===== config.mk =====
export PLATFORM = ihp-sg13g2
export DESIGN_NAME = instr_fetch_unit
export DESIGN_NICKNAME = d
export VERILOG_FILES = /design/src/rtl/rv_pkg.sv /design/src/rtl/fetch_queue.sv /design/src/rtl/instr_fetch_unit.sv
export SDC_FILE = /design/constraint.sdc
export NUM_CORES = 1
export LEC_CHECK = 0
export BUFFER_PORTS_ARGS = -buffer_cell sg13g2_buf_2
export CORE_ASPECT_RATIO = 0.9
export CORE_MARGIN = 20
export CORE_UTILIZATION = 52
export DETAILED_ROUTE_END_ITERATION = 8
export PLACE_DENSITY = 0.79
export SKIP_CTS_REPAIR_TIMING = 1
export SYNTH_ARGS = -nofsm -noshare
export SYNTH_HDL_FRONTEND = slang
export SYNTH_HIERARCHICAL = 1
export SYNTH_SLANG_ARGS = --single-unit

===== constraint.sdc =====
create_clock -name clk -period 1.7 [get_ports clk]
set_input_delay 0.51 -clock clk [delete_from_list [all_inputs] [get_ports clk]]
set_output_delay 0.51 -clock clk [all_outputs]
set_load 0.02 [all_outputs]

===== src/rtl/rv_pkg.sv =====
// Shared RISC-V core constants.
// Widths, reset PC, NOP encoding and PC increment.
package rv_pkg;

    localparam int          XLEN     = 32;
    localparam logic [31:0] RESET_PC = 32'h0000_0000;
    localparam logic [31:0] NOP      = 32'h0000_0013;
    localparam logic [31:0] PC_STEP  = 32'd4;

endpackage


===== src/rtl/fetch_queue.sv =====
// Generic synchronous FIFO with flush.
// Output is always taken from storage, never bypassed.
module fetch_queue
    import rv_pkg::*;
#(
    parameter int DEPTH = 2,
    parameter int WIDTH = 64
) (
    input  logic             clk,
    input  logic             rst_n,
    input  logic             push,
    input  logic             pop,
    input  logic             flush,
    input  logic [WIDTH-1:0] wdata,
    output logic [WIDTH-1:0] rdata,
    output logic             full,
    output logic             empty
);

    localparam int PW = $clog2(DEPTH);
    localparam int CW = PW + 1;

    logic [WIDTH-1:0] mem [DEPTH];
    logic [WIDTH-1:0] last;
    logic [PW-1:0]    head;
    logic [PW-1:0]    tail;
    logic [CW-1:0]    count;
    logic             pop_ok;
    logic             push_ok;

    assign full    = (count == CW'(DEPTH));
    assign empty   = (count == '0);
    assign pop_ok  = pop & ~empty;
    assign push_ok = push & (~full | pop_ok);
    assign rdata   = empty ? last : mem[head];

    // Storage write at tail; cleared on reset so outputs start at zero.
    always_ff @(posedge clk or negedge rst_n) begin
        if (!rst_n) begin
            for (int i = 0; i < DEPTH; i++) begin
                mem[i] <= '0;
            end
        end else if (!flush && push_ok) begin
            mem[tail] <= wdata;
        end
    end

    // Pointers, occupancy and last-popped word; flush empties everything.
    always_ff @(posedge clk or negedge rst_n) begin
        if (!rst_n) begin
            head  <= '0;
            tail  <= '0;
            count <= '0;
            last  <= '0;
        end else if (flush) begin
            head  <= '0;
            tail  <= '0;
            count <= '0;
        end else begin
            if (push_ok) begin
                tail <= tail + PW'(1);
            end
            if (pop_ok) begin
                head <= head + PW'(1);
                last <= mem[head];
            end
            if (push_ok && !pop_ok) begin
                count <= count + CW'(1);
            end else if (pop_ok && !push_ok) begin
                count <= count - CW'(1);
            end
        end
    end

endmodule


===== src/rtl/instr_fetch_unit.sv =====
// IF stage: PC register, instr_mem request and fetch queue to decode.
// Redirects from EX flush the queue and reload the PC.
module instr_fetch_unit
    import rv_pkg::*;
#(
    parameter logic [31:0] RESET_PC = rv_pkg::RESET_PC,
    parameter int          QDEPTH   = 2,
    parameter int          XLEN     = rv_pkg::XLEN
) (
    input  logic            clk,
    input  logic            rst,
    input  logic            fetch_en,
    output logic [XLEN-1:0] imem_pc,
    input  logic [XLEN-1:0] imem_instr,
    input  logic            redirect_valid,
    input  logic [XLEN-1:0] redirect_pc,
    output logic            dec_valid,
    output logic [XLEN-1:0] dec_pc,
    output logic [XLEN-1:0] dec_instr,
    input  logic            dec_ready
);

    logic [XLEN-1:0]   pc;
    logic [2*XLEN-1:0] rdata;
    logic              full;
    logic              empty;
    logic              push;
    logic              pop;

    assign imem_pc   = pc;
    assign dec_valid = ~empty;
    assign pop       = dec_valid & dec_ready;
    assign push      = fetch_en & ~redirect_valid & (~full | pop);
    assign dec_pc    = rdata[2*XLEN-1:XLEN];
    assign dec_instr = rdata[XLEN-1:0];

    // PC: redirect wins, otherwise advance by one word on each push.
    always_ff @(posedge clk or negedge rst) begin
        if (!rst) begin
            pc <= XLEN'(RESET_PC);
        end else if (redirect_valid) begin
            pc <= {redirect_pc[XLEN-1:2], 2'b00};
        end else if (push) begin
            pc <= pc + XLEN'(PC_STEP);
        end
    end

    fetch_queue #(
        .DEPTH (QDEPTH),
        .WIDTH (2*XLEN)
    ) u_fetch_queue (
        .clk   (clk),
        .rst_n (rst),
        .push  (push),
        .pop   (pop),
        .flush (redirect_valid),
        .wdata ({pc, imem_instr}),
        .rdata (rdata),
        .full  (full),
        .empty (empty)
    );

endmodule


# Yosys cells after proc, flatten, opt, wreduce, memory -nomap -nowiden
# Index checks and enable logic that the tools add are counted.
totals:
  word_cells: 57
  input_bits: 69
  regBits: 228
  output_inout_bits: 97
op_classes:
  bitwise_logic: 12
  n_mux: 16
  eq_ne: 1
  add_sub_neg: 5
  magnitude_cmp: 3
  reduce_logical: 13
ops:
  columns: ["cell", "count"]
  rows:
  - ["$mux W64", 5]
  - ["$bwmux W128", 1]
  - ["$demux W64 S1", 1]
  - ["$mux W32", 2]
  - ["$add A32 B3 Y32 const B", 1]
  - ["$mux W2", 3]
  - ["$reduce_bool A2 Y1", 3]
  - ["$and A1 B1 Y1", 5]
  - ["$ge A2 B2 Y1 const B", 2]
  - ["$logic_and A1 B1 Y1", 4]
  - ["$mux W1", 4]
  - ["$not A1 Y2", 2]
  - ["$logic_not A1 Y1", 3]
  - ["$not A1 Y1", 3]
  - ["$reduce_bool A3 Y1", 1]
  - ["$add A1 B1 Y1 const B", 2]
  - ["$add A2 B1 Y2 const B", 1]
  - ["$eq A2 B2 Y1 const B", 1]
  - ["$logic_not A2 Y1", 1]
  - ["$lt A2 B1 Y1 const B", 1]
  - ["$or A1 B1 Y1", 2]
  - ["$reduce_and A2 Y1", 1]
  - ["$sub A2 B1 Y2 const B", 1]

# Depth between registers and ports, before layout
logic_depth:
  depth_word: 11
  depth_mapped: 11
  mapped_depth_nobuf: 8

# By module
# Netlist, hierarchy kept.
by_module_without_submodules:
  columns: ["module", "area_per_inst_um2", "seq_area_each_um2", "cells_per_inst", "n_inst"]
  rows:
  - ["fetch_queue", 16298.8, 9601.8, 579, 1]
  - ["instr_fetch_unit", 3133.4, 1469.7, 201, 1]

# Worst setup path after synthesis
# Ideal clock, no wire load.
synth_timing:
  path_kind: "flip-flop to flip-flop"
  startpoint: "register u_fetch_queue.count[1]"
  endpoint: "register u_fetch_queue/mem[102] (netlist bit)"
  required_time_ns: 1.577
  path_buffers: 4
  synth_period_minus_slack_ns: 1.734
  slack_ns: -0.034
  setup_ns: 0.123
  stages_incl_launch_ff: 12
  t_arrival_ns: 1.611
  path_cell_list: "dfrbpq_1 buf_4 nor2_1 buf_1 nand2b_1 a21oi_1 nor2b_1 o21ai_1 nor3_2 buf_8 buf_16 mux2_1"
synth_between:
  elab_chain_cells: 7
  elab_cells_between_ends: 11
  classes_between: "eq/ne: 1; bitwise: 8; reduce/logical: 2"
synth_lines:
  columns: ["element", "line_no", "rtl"]
  rows:
  - ["from (decl)", "fetch_queue.sv:27", "logic [CW-1:0] count;"]
  - ["from (signal assigned)", "fetch_queue.sv:68", "count <= count + CW'(1);"]
  - ["from (signal assigned)", "fetch_queue.sv:70", "count <= count - CW'(1);"]
  - ["$logic_not A2 Y1", "fetch_queue.sv:32", "assign empty = (count == '0);"]
  - ["net empty", "instr_fetch_unit.sv:26", "logic empty;"]
  - ["$not A1 Y1", "instr_fetch_unit.sv:31", "assign dec_valid = ~empty;"]
  - ["$and A1 B1 Y1", "instr_fetch_unit.sv:32", "assign pop = dec_valid & dec_ready;"]
  - ["$or A1 B1 Y1", "instr_fetch_unit.sv:33", "assign push = fetch_en & ~redirect_valid & (~full | pop);"]
  - ["$and A1 B1 Y1", "instr_fetch_unit.sv:33", null]
  - ["net push", "instr_fetch_unit.sv:27", "logic push;"]
  - ["$and A1 B1 Y1", "fetch_queue.sv:34", "assign push_ok = push & (~full | pop_ok);"]
  - ["$logic_and A1 B1 Y1", "fetch_queue.sv:43", "end else if (!flush && push_ok) begin"]
  - ["to (signal, indexed assignment)", "fetch_queue.sv:44", "mem[tail] <= wdata;"]
  - ["to (decl)", "fetch_queue.sv:23", "logic [WIDTH-1:0] mem [DEPTH];"]
# The timed path passes the listed nets, and every way through them passes these cells.
# A chain may end at the register's enable or synchronous reset.

# Worst setup path in the final report
layout_timing:
  startpoint: "register u_fetch_queue.head"
  endpoint: "output port dec_pc[13]"
layout_between:
  elab_chain_cells: 5
layout_lines:
  columns: ["element", "line_no", "rtl"]
  rows:
  - ["from (decl)", "fetch_queue.sv:25", "logic [PW-1:0] head;"]
  - ["from (signal assigned)", "fetch_queue.sv:64", "head <= head + PW'(1);"]
  - ["$not A1 Y2 (implied by the code)", "fetch_queue.sv:35", "assign rdata = empty ? last : mem[head];"]
  - ["$mux W64 (implied by the code) (3 in a row)", "fetch_queue.sv:35", null]
  - ["$mux W64", "fetch_queue.sv:35", null]
  - ["to (decl)", "instr_fetch_unit.sv:18", "output logic [XLEN-1:0] dec_pc,"]
# No other way between the ends. The select of a mux whose other input is x is not followed.

==> reports/summary.txt <==
Status: completed
Layout area overhead: 25.13%
Die area: 54460 um2
Final Cycle Share: 97.79%
Endpoints failing hold: 0
Placed insts: 1038
DR vias/cell: 6.141
Slew Limit Fails: 0
Critical path peak fanout: 8
Static Leak: 973.3 nW
Synthesized area: 19430 um2
Post-synth top area share: 56.97%
Worst Clk Skew: 0.007757 ns
Core area: 36160 um2
Starting DRT DRC Count: 232
Comb pwr share: 17.0%
Kind of critical path: register to output pin
Fmax: 0.6015 GHz
Max clock buf depth: 3
Clock power frac: 27.9%
Yosys warnings: 4
Number of I/O pins: 166
Worst hold margin: 0.3133 ns
Via Count: 6786
Internal: 13.82 mW
Hpwl dp: 26920 um
Worst VDD drop: 7.931 mV
Max-slew headroom: 84.62%
Top cells by count, synth: 320 x mux2_1, 226 x dfrbpq_1, 38 x nand2_1
Psw: 3.221 mW
Vias in the first global route: 7412
Post-route setup slack: 0.03762 ns
Metal3 WL: 15840 um
Metal2 wire length: 19220 um
Power Dens Cells: 700.8 nW/um2
CP startpoint kind: register
Setup TNS: 0 ns
Sequential fraction of the synthesis area: 56.97%
Netlist cell types: 30
# Taps: 0
Main synth FF type: dfrbpq_1
Max-fanout violation count: 0
Flop pwr share: 55.0%
IO Port Bufs: 161
Final Critical Period: 1.662 ns
Syn avg cell area: 24.91 um2
Die Span Y: 223.4 um
Worst path required time: 1.19 ns
Total power: 17.04 mW
Initial antenna violation count: 0
Insertion delay to the later sink of the worst-skew pair: 0.29 ns
Post-DRT Antenna Nets: 0
Fillers: 1536
Finished Layout Cells: 1105
Clock Pin Slew Worst Setup and Hold Paths: 0.03 ns
Nets@finish: 1172
Max Cap Viol: 0
Cell taking the most area after synthesis: dfrbpq_1
HP Class: register to register
Detailed Routing Iterations Pass 1: 4
TritonCTS clock tree: built
Top-count cell post-synth: mux2_1
First-pass GRT wire length: 53120 um
Critical Path Sink Type: output pin
DR top layer: Metal5
Clk root buf: buf_8
Die width: 243.8 um
Initial Util: 53.74%
# diodes: 0
Share of layout cells above drive strength 1: 27.33%
Overflow after GRT: 0
WL/cell: 32.21 um
CTS Sinks: 226
Arr. time, crit path: 1.15 ns
FF+latch count, synth: 226
Post-Route WL: 35600 um
Area contributors post-synth: dfrbpq_1 57%, mux2_1 30%, o21ai_1 1.6%
RSZ-0062 raised after global routing: yes
Metal4 wire length: 521 um
GPL Wtd Cong: 0.5324
Place WS: -0.03350 ns
Cells after Synth: 780
Row Count: 47
Total GRT Usage: 8.330%
H-tree level count: 3
Pin count of the biggest net entering global routing: 9
DRC Markers: 0
Total CTS buffers: 38
Switching part of the total: 18.90%
Endpoints failing setup: 0
Worst-Margin Slew: 0.3857 ns
[registers in the layout (all words and copies together), names as in the netlist]
name / cells
u_fetch_queue/tail: 1
u_fetch_queue/count: 2
u_fetch_queue/last: 64
imem_pc: 30
u_fetch_queue/head: 1
u_fetch_queue/mem: 128
[power groups by stage]
| stage | clock, mW | combinational (mW) | sequential (mW) |
|---|---|---|---|
| 2_1_floorplan | 0 | 1.71 | 9.31 |
| 3_3_place_gp | 0 | 2.57 | 9.38 |
| 3_5_place_dp | 0 | 2.62 | 9.42 |
| 4_1_cts | 4.79 | 2.64 | 9.38 |
| 5_1_grt | 4.99 | 3.13 | 9.48 |
| 6_report | 4.76 | 2.90 | 9.38 |
[layout by cell type, fill, tap and decap left out]
| cell type | count |
|---|---|
| and4_1 | 1 |
| buf_1 | 91 |
| dfrbpq_2 | 2 |
| nor2b_2 | 1 |
| nor2_2 | 1 |
| a21oi_2 | 1 |
| xor2_1 | 14 |
| xnor2_1 | 16 |
| nor2_1 | 7 |
| buf_16 | 37 |
| nand2b_1 | 4 |
| nand2_1 | 38 |
| mux2_2 | 13 |
| a22oi_1 | 1 |
| o21ai_1 | 34 |
| nor3_2 | 2 |
| a21o_1 | 2 |
| nor2b_1 | 2 |
| buf_2 | 169 |
| and3_1 | 1 |
| or4_1 | 1 |
| nor4_1 | 8 |
| nor4_2 | 1 |
| a21oi_1 | 4 |
| nand2b_2 | 1 |
| nand4_1 | 12 |
| nor3_1 | 8 |
| buf_4 | 6 |
| mux2_1 | 307 |
| and2_1 | 4 |
| inv_1 | 9 |
| tielo | 6 |
| nand3_1 | 9 |
| dfrbpq_1 | 224 |
| buf_8 | 68 |
[cells by family (layout without fill, tap and decap cells)]
| group | count (synthesis) | after routing | synth area share [%] |
|---|---|---|---|
| DFF | 226 | 226 | 56.97 |
| and+or+nand+nor | 101 | 101 | 4.715 |
| buffers and inverters | 60 | 380 | 4.146 |
| xor gates and xnor gates | 30 | 30 | 2.241 |
| other | 1 | 6 | 0.03735 |
| muxes | 320 | 320 | 29.88 |
| AOI/OAI and AO/OA | 42 | 42 | 2.007 |
[through the flow]
stage,cell area [um2],utilization [%]
2_1_floorplan,19470,-
3_3_place_gp,21820,60.36
3_5_place_dp,21820,60.36
4_1_cts,23530,65.08
5_1_grt,24310,67.25
6_report,24310,67.25
[critical path, stage by stage, from the launching register on]
cell,delay [ns]
dfrbpq_2,0.22
buf_8,0.11
buf_8,0.09
mux2_1,0.18
mux2_2,0.17
buf_8,0.09
[worst paths after layout]
check / slack, ns / cells past startpoint / endpoint / from
worst max-delay path: 0.04 / 5 / dec_pc[13] / u_fetch_queue/head
worst min-delay path: 0.31 / 1 / u_fetch_queue/mem[27] / u_fetch_queue/mem[27]
worst max register to register: 0.08 / 6 / imem_pc[25] / imem_pc[10]
worst min register to register: 0.31 / 1 / u_fetch_queue/mem[27] / u_fetch_queue/mem[27]
max in group asynchronous: 0.64 / 4 / u_fetch_queue/last[32] / rst
min in group asynchronous: 0.49 / 1 / u_fetch_queue/last[59] / rst
[layer usage]
metal   vias up  track usage (%)
Metal1     3620                -
Metal4        4                0
Metal3       95            13.85
Metal5        -                0
Metal2     3067            20.00
[final cells by class]
type                       instances  area, um2  share of cell area, %
tie                                6      43.55                 0.1791
multi-input combinational        493       7584                  31.19
sequential                       226      11080                  45.55
timing repair buffer             329       3854                  15.85
inverter                           9      48.99                 0.2015
clock buffer                      42       1709                  7.029
No activity file was read; power rests on OpenSTA's default activity.
